[src/rtl/sum_deserializer.sv]
// Receive side of the bit-serial adder: gathers the LSB-first sum stream into a
// parallel word plus final carry and offers it downstream on a valid/ready handshake.
module sum_deserializer #(
  parameter int WIDTH = 8,
  parameter int CW    = 4
) (
  input  logic             clk,
  input  logic             rst_n,
  input  logic             start,
  input  logic             bit_in,
  input  logic             bit_valid,
  output logic             bit_ready,
  input  logic             cout_in,
  output logic [WIDTH-1:0] sum_out,
  output logic             cout_out,
  output logic             out_valid,
  input  logic             out_ready,
  output logic             busy
);

  localparam logic [1:0] S_IDLE    = 2'd0;
  localparam logic [1:0] S_COLLECT = 2'd1;
  localparam logic [1:0] S_HOLD    = 2'd2;

  localparam logic [CW-1:0] LAST_IDX = CW'(WIDTH - 1);

  logic [1:0]       r_state;
  logic [CW-1:0]    r_count;
  logic [WIDTH-1:0] r_shift;
  logic [WIDTH-1:0] r_sum;
  logic             r_cout;

  logic [1:0]       w_next_state;
  logic             w_accept;
  logic             w_last;
  logic             w_handshake;
  logic             w_begin;
  logic [WIDTH-1:0] w_shifted;

  // A start pulse in COLLECT wins over a bit offered in the same cycle.
  assign w_accept    = (r_state == S_COLLECT) && bit_valid && !start;
  assign w_last      = w_accept && (r_count == LAST_IDX);
  assign w_handshake = (r_state == S_HOLD) && out_ready;
  assign w_begin     = start && ((r_state == S_IDLE) || (r_state == S_COLLECT) || w_handshake);
  assign w_shifted   = {bit_in, r_shift[WIDTH-1:1]};

  always_comb begin
    // NOTE: default first so every path assigns w_next_state; no latch is inferred.
    w_next_state = r_state;
    case (r_state)
      S_IDLE: begin
        if (w_begin) w_next_state = S_COLLECT;
      end
      S_COLLECT: begin
        if (!w_begin && w_last) w_next_state = S_HOLD;
      end
      S_HOLD: begin
        if (w_begin)          w_next_state = S_COLLECT;
        else if (w_handshake) w_next_state = S_IDLE;
      end
      default: w_next_state = S_IDLE;
    endcase
  end

  // NOTE: sequential state uses non-blocking assignments so all registers update together.
  always_ff @(posedge clk or negedge rst_n) begin
    if (!rst_n) begin
      r_state <= S_IDLE;
      r_count <= '0;
      r_shift <= '0;
      r_sum   <= '0;
      r_cout  <= 1'b0;
    end else begin
      r_state <= w_next_state;
      if (w_begin) begin
        r_count <= '0;
        r_shift <= '0;
      end else if (w_last) begin
        r_count <= '0;
        r_shift <= w_shifted;
        r_sum   <= w_shifted;
        r_cout  <= cout_in;
      end else if (w_accept) begin
        r_count <= r_count + 1'b1;
        r_shift <= w_shifted;
      end
    end
  end

  // Every output is a register or a pure decode of the state register.
  assign sum_out   = r_sum;
  assign cout_out  = r_cout;
  assign out_valid = (r_state == S_HOLD);
  assign bit_ready = (r_state == S_COLLECT);
  assign busy      = (r_state == S_COLLECT);

`ifndef SYNTHESIS
  a_count_in_range: assert property (@(posedge clk) disable iff (!rst_n)
    (r_state == S_COLLECT) |-> (r_count <= LAST_IDX));
  a_legal_state: assert property (@(posedge clk) disable iff (!rst_n)
    (r_state != 2'd3));
`endif

endmodule
[config.mk]
export PLATFORM = asap7
export DESIGN_NAME = sum_deserializer
export DESIGN_NICKNAME = d
export VERILOG_FILES = /design/src/rtl/sum_deserializer.sv
export SDC_FILE = /design/constraint.sdc
export NUM_CORES = 1
export LEC_CHECK = 0
export ABC_AREA = 0
export BUFFER_PORTS_ARGS = -buffer_cell BUFx2_ASAP7_75t_R
export CAP_MARGIN = 10
export CORE_ASPECT_RATIO = 0.9
export CORE_MARGIN = 2
export CORE_UTILIZATION = 50
export CORNER = BC
export DETAILED_ROUTE_END_ITERATION = 7
export PLACE_DENSITY = 0.81
export RECOVER_POWER = 100
export SETUP_SLACK_MARGIN = 10.0
export SLEW_MARGIN = 5
export SYNTH_ARGS = -nofsm -noshare
export SYNTH_HDL_FRONTEND = slang
export SYNTH_SLANG_ARGS = --single-unit
[constraint.sdc]
# times in ps, capacitances in fF
create_clock -name clk -period 290 [get_ports clk]
set_input_delay 14.5 -clock clk [delete_from_list [all_inputs] [get_ports clk]]
set_output_delay 14.5 -clock clk [all_outputs]
set_load 5 [all_outputs]
==> flow_summary.yaml, run 1 <==
status:
  run_status: "finished clean"
floorplan:
  die_h_um: 9.148
  boundaryPins: 19
  die_area_sq_um: 88.92
  coreArea_sq_um: 27.29
  die_w_um: 9.720
  start_util_pct: 53.95
  floorplan.rows: 18
global_route:
  globalRoute.totalOverflow: 0
  grt_start_max_net_pins: 23
  grt_pass1_vias: 861
  grtUsageTotal_pct: 3.459
  wire_length_of_the_first_global_routing_pass_um: 413
cells_and_area:
  nNetsFinal: 140
  fraction_of_final_layout_cells_with_drive_strength_greater_than_1_pct: 25.00
  postLayoutCellArea_sq_um: 17.96
  finalNonFillerCells: 168
  synthToLayoutAreaGrowth_pct: 21.98
  insertedDiodeCount: 0
  final.fill_count: 141
worst_setup_path:
  worst_setup_path_start_kind: "register"
  critical_path.endpoint_type: "register"
  cp_max_fo: 12
  criticalPathCategory: "reg2reg"
  worst-endpoint-required_ps: 312
  worst-endpoint-arrival_ps: 231
  rr_worst_depth: 4
  r2r_slack_ps: 81
placed_design:
  numPortBuffers: 18
  post-place-cells: 159
  postPlaceCellArea_sq_um: 17.50
  detailed_place_hpwl_um: 188.6
  gpl.final_weighted_congestion: 0.4669
sta:
  final.setup.tns_ps: 0
  fin_skew_ps: 2.727
  post-route-min-period_ps: 209.0
  slew-limit-headroom_pct: 72.23
  period_share_pct: 72.07
  timing_worst_slew_pin_value_ps: 88.87
  setup-violations-final: 0
  rsz_0062_raised_after_global_routing: "false"
  final-max-slew-violation-count: 0
  hold_violations: 0
  fmaxAchievable_ghz: 4.785
clock_network:
  insertion_delay_ps: 35
  clockBufferDepth: 2
  ctsResizeCount: 0
  cts-root-buf: "BUFx2_ASAP7_75t_R"
  cts.repair_timing.setup_buffer_count: 0
  tritoncts_clock_tree: "done"
  clk_pin_slew_worst_paths_ps: 27
  tritoncts.num_buffers: 3
  clock_sink_count: 22
  cts.hold.buffers_added: 5
  cts.htree.levels: 1
synthesis:
  synthTopCellsByArea: "DFFASRHQNx1_ASAP7_75t_R, OAI22x1_ASAP7_75t_R, AOI21x1_ASAP7_75t_R"
  synth_comb_area_leader: "compound AO/OA/AOI/OAI gates"
  ys_seq_elements: 22
  adder_cell_share_of_the_synthesized_area_pct: 0
  postSynthAreaPerCell_sq_um: 0.1673
  ys_seq_area_share_pct: 56.63
  post_synth_and_or_nand_nor_area_fraction_pct: 15.25
  synth.yosys.warnings: 1
  synth_top_cell_area_share_pct: 56.63
  post_synth_xor_area_fraction_pct: 0
  synth.cell_area_sq_um: 14.73
  yosys.area.top_type: "DFFASRHQNx1_ASAP7_75t_R"
  post_synth_num_cell_types: 23
  compound_cell_area_share_of_the_yosys_netlist_pct: 19.50
  post_synth_inst_count: 88
hold_path:
  hold_path_class: "in2reg"
  hold_path_depth: 3
detailed_routing:
  avgRoutedWirePerCell_um: 1.464
  total_iterations_of_the_first_detailed_routing_run: 2
  post_drt_via_cell_ratio: 5.667
  detailroute.wirelength.m3_um: 126
  routed_wl_um: 246
  dr.first_iter.drc_count: 31
  drt.antenna.violating_nets: 0
  m2_length_um: 91
  drc: 0
  routed-wl-m4_um: 18
  vias: 952
pwr:
  power_density_nw_per_um2: 9547
  p_leak_nw: 8.356
  ir_drop_mv: 4.708
flow_run:
  drv_cap: 0
==> worst max-delay path: stages, from the launching register on <==
cell and delay [ps]:
DFFASRHQNx1_ASAP7_75t_R 61, NOR3x1_ASAP7_75t_R 17, AND5x1_ASAP7_75t_R 41, NAND2x1_ASAP7_75t_R 49
AO21x2_ASAP7_75t_R 26
==> cells in the final DEF (no fill, tap or decap), drive strengths merged <==
| cell type | n |
|---|---|
| OR4 | 1 |
| OR3 | 1 |
| OAI22 | 7 |
| AND5 | 1 |
| OR2 | 1 |
| AO32 | 1 |
| INV | 16 |
| OAI21 | 2 |
| NAND2 | 3 |
| OA211 | 1 |
| AND2 | 2 |
| NOR2 | 1 |
| DFFASRHQN | 22 |
| AO21 | 5 |
| BUF | 27 |
| AOI21 | 8 |
| TIEHI | 22 |
| NOR3 | 1 |
| AND3 | 10 |
==> layer usage <==
layer | vias to the layer above | GRT usage (%) | part of all wire, %
M1 | 359 | - | -
M2 | 522 | 7.759 | 37
M3 | 54 | 6.580 | 51
M4 | 17 | 1.416 | 7.3
M5 | 0 | 1.078 | 3.7
M6 | 0 | 0 | 0
M7 | - | 0 | 0
==> final cells by class <==
| cell class | instances | area (sq um) | share of cell area, % |
|---|---|---|---|
| tap | 36 | 1.050 | 5.844 |
| tie | 22 | 0.9623 | 5.357 |
| sequential | 22 | 8.340 | 46.43 |
| timing repair buffer | 23 | 1.677 | 9.334 |
| clock buffer | 4 | 0.3937 | 2.192 |
| multi-input combinational | 45 | 4.826 | 26.87 |
| inverter | 16 | 0.7144 | 3.977 |
==> power breakdown <==
part           internal (W)  switching (W)  leakage, nW
clock network     0.0000296      0.0000341        0.283
registers         0.0000807     0.00000421         2.46
logic            0.00000769      0.0000152         5.62
==> metrics by stage <==
stage / power (W) / hold WS, ps / setup slack [ps] / util, %
final: 0.0001715 / 1.689 / 81.00 / 65.81
after detailed placement: 0.0001095 / 26.25 / 105.4 / 64.10
after floorplan: 0.0001036 / -2.404 / 126.7 / -
after CTS: 0.0001729 / 1.157 / 101.0 / 66.88
after global routing: 0.0001769 / -0.2956 / 72.29 / 65.81
after global placement: 0.0001090 / 25.79 / 108.7 / 64.10
==> state kept, by name, indices dropped and copies added (netlist names) <==
| name | cells |
|---|---|
| cout_out | 1 |
| sum_out | 8 |
| r_count | 4 |
| r_state | 2 |
| r_shift | 7 |
==> cells in the mapped netlist <==
cell                     number
AO21x2_ASAP7_75t_R            1
OAI22x1_ASAP7_75t_R           7
BUFx2_ASAP7_75t_R             1
NAND2x1_ASAP7_75t_R           1
AND2x2_ASAP7_75t_R            2
AO21x1_ASAP7_75t_R            4
NOR2x1_ASAP7_75t_R            1
BUFx6f_ASAP7_75t_R            3
OAI21x1_ASAP7_75t_R           2
AOI21x1_ASAP7_75t_R           8
INVx1_ASAP7_75t_R            15
NAND2x2_ASAP7_75t_R           2
AND3x1_ASAP7_75t_R           10
OA211x2_ASAP7_75t_R           1
DFFASRHQNx1_ASAP7_75t_R      22
INVx2_ASAP7_75t_R             1
AND5x2_ASAP7_75t_R            1
OR2x2_ASAP7_75t_R             1
AO32x1_ASAP7_75t_R            1
TIEHIx1_ASAP7_75t_R           1
OR3x1_ASAP7_75t_R             1
OR4x1_ASAP7_75t_R             1
NOR3x1_ASAP7_75t_R            1
==> final timing paths <==
check                                            start                     end
max in group asynchronous                        rst_n  r_state[1]$_DFFE_PN0P_
min in group asynchronous                        rst_n  sum_out[0]$_DFFE_PN0P_
worst min-delay path                             start  r_count[1]$_DFFE_PN0P_
worst max-delay path            r_count[0]$_DFFE_PN0P_  sum_out[7]$_DFFE_PN0P_
worst min register to register  sum_out[5]$_DFFE_PN0P_  sum_out[5]$_DFFE_PN0P_
worst max register to register  r_count[0]$_DFFE_PN0P_  sum_out[7]$_DFFE_PN0P_
==> cell families (layout without fill, tap and decap cells) <==
kind of cell	count (synthesis)	after routing
flip-flops	22	22
AO/OA/AOI/OAI	24	24
other	1	22
buffers and inverters	20	43
AND/OR/NAND/NOR	21	21
Power figures use the tool's default switching activity.
==> run 2, diff against run 1 <==
- PLACE_DENSITY: 0.81 -> 0.84
- clock period: 290 -> 190 ps (I/O delays scaled with it)
==> flow_summary.yaml, run 2 (synthesis results as in run 1) <==
status:
  run_status: "finished clean"
clock_network:
  cts.hold.buffers_added: 7
  cts.htree.levels: 1
  cts.repair_timing.setup_buffer_count: 0
  tritoncts_clock_tree: "done"
  tritoncts.num_buffers: 3
  insertion_delay_ps: 34
  cts-root-buf: "BUFx2_ASAP7_75t_R"
  clk_pin_slew_worst_paths_ps: 28
  clockBufferDepth: 2
  ctsResizeCount: 0
  clock_sink_count: 22
cells_and_area:
  nNetsFinal: 144
  fraction_of_final_layout_cells_with_drive_strength_greater_than_1_pct: 28.68
  final_util_pct: 67.84
  final.fill_count: 155
  insertedDiodeCount: 0
  final-seq-area_sq_um: 8.340
  finalNonFillerCells: 172
  synthToLayoutAreaGrowth_pct: 25.74
  largest_register_ffs: 8
  multi_input_area_sq_um: 5.059
  final_cell_mix: "BUFx2_ASAP7_75t_R, DFFASRHQNx1_ASAP7_75t_R, TIEHIx1_ASAP7_75t_R"
  layout.cells.most_common: "BUFx2_ASAP7_75t_R"
sta:
  timing_worst_slew_pin_value_ps: 73.48
  fin_skew_ps: 2.001
  setup-violations-final: 0
  period_share_pct: 89.41
  slew-limit-headroom_pct: 77.04
  hold_violations: 0
  final-max-slew-violation-count: 0
  post-route-min-period_ps: 169.9
  rsz_0062_raised_after_global_routing: "false"
  fmaxAchievable_ghz: 5.887
  final.setup.tns_ps: 0
pwr:
  power_density_nw_per_um2: 14360
  ir_drop_mv: 8.226
  p_leak_nw: 8.789
floorplan:
  coreArea_sq_um: 27.29
  boundaryPins: 19
  die_w_um: 9.720
  start_util_pct: 53.95
  die_area_sq_um: 88.92
  die_h_um: 9.148
  floorplan.rows: 18
worst_setup_path:
  cp_max_fo: 12
  worst-endpoint-arrival_ps: 195
  critical_path.endpoint_type: "register"
  cpLargestDelayFamily: "simple AND/OR/NAND/NOR gates"
  criticalPathCategory: "reg2reg"
  worst_setup_path_start_kind: "register"
  worstPathBufferInverterCount: 0
  rr_worst_depth: 4
  logic_depth_of_the_worst_setup_path_including_buffers: 4
  critical_path.cell_chain: "NOR3x1, AND5x2, NAND2x2, AO21x2"
  worst-endpoint-required_ps: 215
  delay_contributed_by_the_slowest_stage_of_the_critical_path_ps: 54
  cpMaxStageDelayCell: "DFFASRHQNx1_ASAP7_75t_R"
detailed_routing:
  total_iterations_of_the_first_detailed_routing_run: 2
  dr.first_iter.drc_count: 17
  vias: 950
  drc: 0
  routed-wl-m4_um: 15
  detailroute.wirelength.m3_um: 126
  drt.antenna.violating_nets: 0
  m2_length_um: 98
  avgRoutedWirePerCell_um: 1.430
  routed_wl_um: 246
  post_drt_via_cell_ratio: 5.523
global_route:
  grtUsageTotal_pct: 3.461
  wire_length_of_the_first_global_routing_pass_um: 414
  grt_pass1_vias: 870
  grt_start_max_net_pins: 23
  globalRoute.totalOverflow: 0
hold_path:
  hold_path_class: "in2async"
placed_design:
  gpl.final_weighted_congestion: 0.4702
  numPortBuffers: 18
  detailed_place_hpwl_um: 192.8
  post-place-cells: 161
flow_run:
  drv_cap: 0
-- run 2: worst paths after layout --
| path | startpoint | end | slack (ps) |
|---|---|---|---|
| max in group asynchronous | rst_n | r_shift[7]$_DFFE_PN0P_ | 170 |
| min reg2reg | r_shift[1]$_DFFE_PN0P_ | r_shift[1]$_DFFE_PN0P_ | 40 |
| min in group clk | cout_in | cout_out$_DFFE_PN0P_ | 6 |
| max reg2reg | r_count[1]$_DFFE_PN0P_ | sum_out[7]$_DFFE_PN0P_ | 20 |
| min | rst_n | r_shift[4]$_DFFE_PN0P_ | 0.6 |
| max | r_count[1]$_DFFE_PN0P_ | sum_out[7]$_DFFE_PN0P_ | 20 |
-- run 2: where the power goes --
group | internal [W] | switching [W] | leakage [nW] | total (W)
combinational | 0.0000143 | 0.0000253 | 6.05 | 0.0000396
sequential | 0.000123 | 0.00000504 | 2.46 | 0.000128
clock | 0.0000452 | 0.0000529 | 0.283 | 0.0000981
total | 0.000183 | 0.0000833 | 8.79 | 0.000266
-- run 2: per-layer routing --
layer,GRT usage (%),share of wire (%)
M4,1.283,6.1
M3,6.680,51
M7,0,0
M6,0,0
M2,7.623,40
M5,1.257,2.8
-- run 2: stage by stage --
| stage | cell area [sq um] | setup WS (ps) | hold slack [ps] | total power, W |
|---|---|---|---|---|
| floorplan | 15.64 | 26.67 | -7.404 | 0.0001581 |
| global placement | 17.67 | 26.32 | 20.46 | 0.0001689 |
| finish | 18.52 | 20.12 | 0.5858 | 0.0002660 |
| CTS | 18.57 | 20.69 | 2.521 | 0.0002676 |
| detailed placement | 17.67 | 22.32 | 21.05 | 0.0001694 |
| global route | 18.52 | 14.43 | 1.832 | 0.0002749 |
-- run 2: area by class of cell --
class	count	share of cell area, %
Sequential cell	22	45.04
Multi-Input combinational cell	45	27.32
Timing Repair Buffer	27	10.79
Tap cell	36	5.669
Tie cell	22	5.197
Inverter	16	3.858
Clock buffer	4	2.126
-- run 2: worst register-to-register path, stage by stage, from the launching register on --
cell                     delay [ps]
DFFASRHQNx1_ASAP7_75t_R          54
NOR3x1_ASAP7_75t_R               18
AND5x2_ASAP7_75t_R               36
NAND2x2_ASAP7_75t_R              28
AO21x2_ASAP7_75t_R               24
==> run 3, diff against run 2 <==
- CELL_PAD_IN_SITES_DETAIL_PLACEMENT: unset -> 0
- CELL_PAD_IN_SITES_GLOBAL_PLACEMENT: unset -> 1
- CORE_UTILIZATION: 50 -> 41
==> flow_summary.yaml, run 3 (synthesis results as in run 1) <==
pwr:
  ir_drop_mv: 4.294
  p_leak_nw: 8.789
  power_density_nw_per_um2: 14280
detailed_routing:
  total_iterations_of_the_first_detailed_routing_run: 2
  drt.antenna.violating_nets: 0
  avgRoutedWirePerCell_um: 1.438
  vias: 948
  dr.first_iter.drc_count: 31
  routed_wl_um: 253
  drc: 0
  post_drt_via_cell_ratio: 5.386
placed_design:
  post-place-cells: 165
  numPortBuffers: 18
  detailed_place_hpwl_um: 199.8
  gpl.final_weighted_congestion: 0.4923
worst_setup_path:
  cp_max_fo: 12
  criticalPathCategory: "reg2reg"
  worst-endpoint-arrival_ps: 194
  rr_worst_depth: 4
  worstReg2RegStart: "r_count[1]$_DFFE_PN0P_"
  critical_path.endpoint_type: "register"
  worstReg2RegEnd: "sum_out[7]$_DFFE_PN0P_"
  worst-endpoint-required_ps: 215
  worst_setup_path_start_kind: "register"
  r2r_slack_ps: 21
clock_network:
  insertion_delay_ps: 35
  cts.htree.levels: 1
  tritoncts_clock_tree: "done"
  ctsResizeCount: 0
  tritoncts.num_buffers: 3
  cts-root-buf: "BUFx2_ASAP7_75t_R"
  clockBufferDepth: 2
  clk_pin_slew_worst_paths_ps: 28
  clock_sink_count: 22
floorplan:
  die_w_um: 10.32
  start_util_pct: 43.53
  die_h_um: 9.685
  floorplan.rows: 20
  boundaryPins: 19
  coreArea_sq_um: 33.83
  die_area_sq_um: 99.92
sta:
  finalHoldWorstSlack_ps: 1.834
  slew-limit-headroom_pct: 77.12
  fmaxAchievable_ghz: 5.912
  fin_skew_ps: 2.921
  post-route-min-period_ps: 169.2
  rsz_0062_raised_after_global_routing: "false"
  period_share_pct: 89.03
  final-max-slew-violation-count: 0
  hold_violations: 0
  final.setup.tns_ps: 0
  timing_worst_slew_pin_value_ps: 73.21
  setup-violations-final: 0
cells_and_area:
  layout.cells.most_common: "BUFx2_ASAP7_75t_R"
  fraction_of_final_layout_cells_with_drive_strength_greater_than_1_pct: 28.68
  synthToLayoutAreaGrowth_pct: 26.53
  insertedDiodeCount: 0
  final_util_pct: 55.09
  final_cell_mix: "BUFx2_ASAP7_75t_R, DFFASRHQNx1_ASAP7_75t_R, TIEHIx1_ASAP7_75t_R"
  finalNonFillerCells: 176
  largest_register_ffs: 8
  nNetsFinal: 144
  final.fill_count: 186
flow_run:
  drv_cap: 0
global_route:
  grtUsageTotal_pct: 3.264
  grt_pass1_vias: 910
  grt_start_max_net_pins: 23
  globalRoute.totalOverflow: 0
  wire_length_of_the_first_global_routing_pass_um: 426
status:
  run_status: "finished clean"
hold_path:
  hold_path_class: "in2async"
run 3: cell counts in the layout (fill, tap and decap cells not counted):
Identical to the previous run, type by type.
run 3: cell type report:
cell class | count | area (sq um) | area share [%]
inverters | 16 | 0.7144 | 3.834
clock buffers | 4 | 0.3937 | 2.113
multi-input cells | 45 | 5.059 | 27.15
flip-flops and latches | 22 | 8.340 | 44.76
well taps | 40 | 1.166 | 6.260
repair buffers | 27 | 1.997 | 10.72
tie cells | 22 | 0.9623 | 5.164
run 3: critical path, cell delays in order (launching register included):
cell                     delay (ps)
DFFASRHQNx1_ASAP7_75t_R          54
NOR3x1_ASAP7_75t_R               18
AND5x2_ASAP7_75t_R               36
NAND2x2_ASAP7_75t_R              27
AO21x2_ASAP7_75t_R               23
run 3: repair_timing:
action	CTS	global route
setup buffers	0	0
hold buffers	7	0
hold endpoints to repair	29	0
run 3: per-stage QoR:
step | area, sq um | power (W) | setup slack (ps)
after floorplan | 15.64 | 0.0001581 | 26.67
after global placement | 17.79 | 0.0001691 | 25.84
after detailed placement | 17.79 | 0.0001695 | 22.41
after CTS | 18.69 | 0.0002676 | 20.60
after global routing | 18.63 | 0.0002740 | 14.55
final | 18.63 | 0.0002661 | 20.84
run 3: how the worst max path moves through the flow:
stage | startpoint | end | slack [ps] | cells after the start
finish | r_count[1]$_DFFE_PN0P_ | sum_out[7]$_DFFE_PN0P_ | 21 | 4
global route | r_count[1]$_DFFE_PN0P_ | sum_out[7]$_DFFE_PN0P_ | 15 | 4
CTS | r_count[1]$_DFFE_PN0P_ | sum_out[7]$_DFFE_PN0P_ | 21 | 4
detailed placement | r_count[1]$_DFFE_PN0P_ | sum_out[7]$_DFFE_PN0P_ | 22 | 4
global placement | r_count[1]$_DFFE_PN0P_ | sum_out[7]$_DFFE_PN0P_ | 26 | 4
floorplan | r_count[0]$_DFFE_PN0P_ | sum_out[7]$_DFFE_PN0P_ | 27 | 5
run 3: power breakdown:
group,internal (W),switching [W]
registers,0.000123,0.00000505
clock network,0.0000452,0.0000530
logic,0.0000143,0.0000254
total,0.000183,0.0000834
run 3: routing by layer:
| metal | global-route usage, % | wire, um | vias to the layer above |
|---|---|---|---|
| M1 | - | - | 367 |
| M2 | 6.974 | 101 | 510 |
| M3 | 6.348 | 120 | 55 |
| M4 | 1.299 | 18 | 16 |
| M5 | 1.299 | 13 | 0 |
| M6 | 0 | 0 | 0 |
| M7 | 0 | 0 | - |
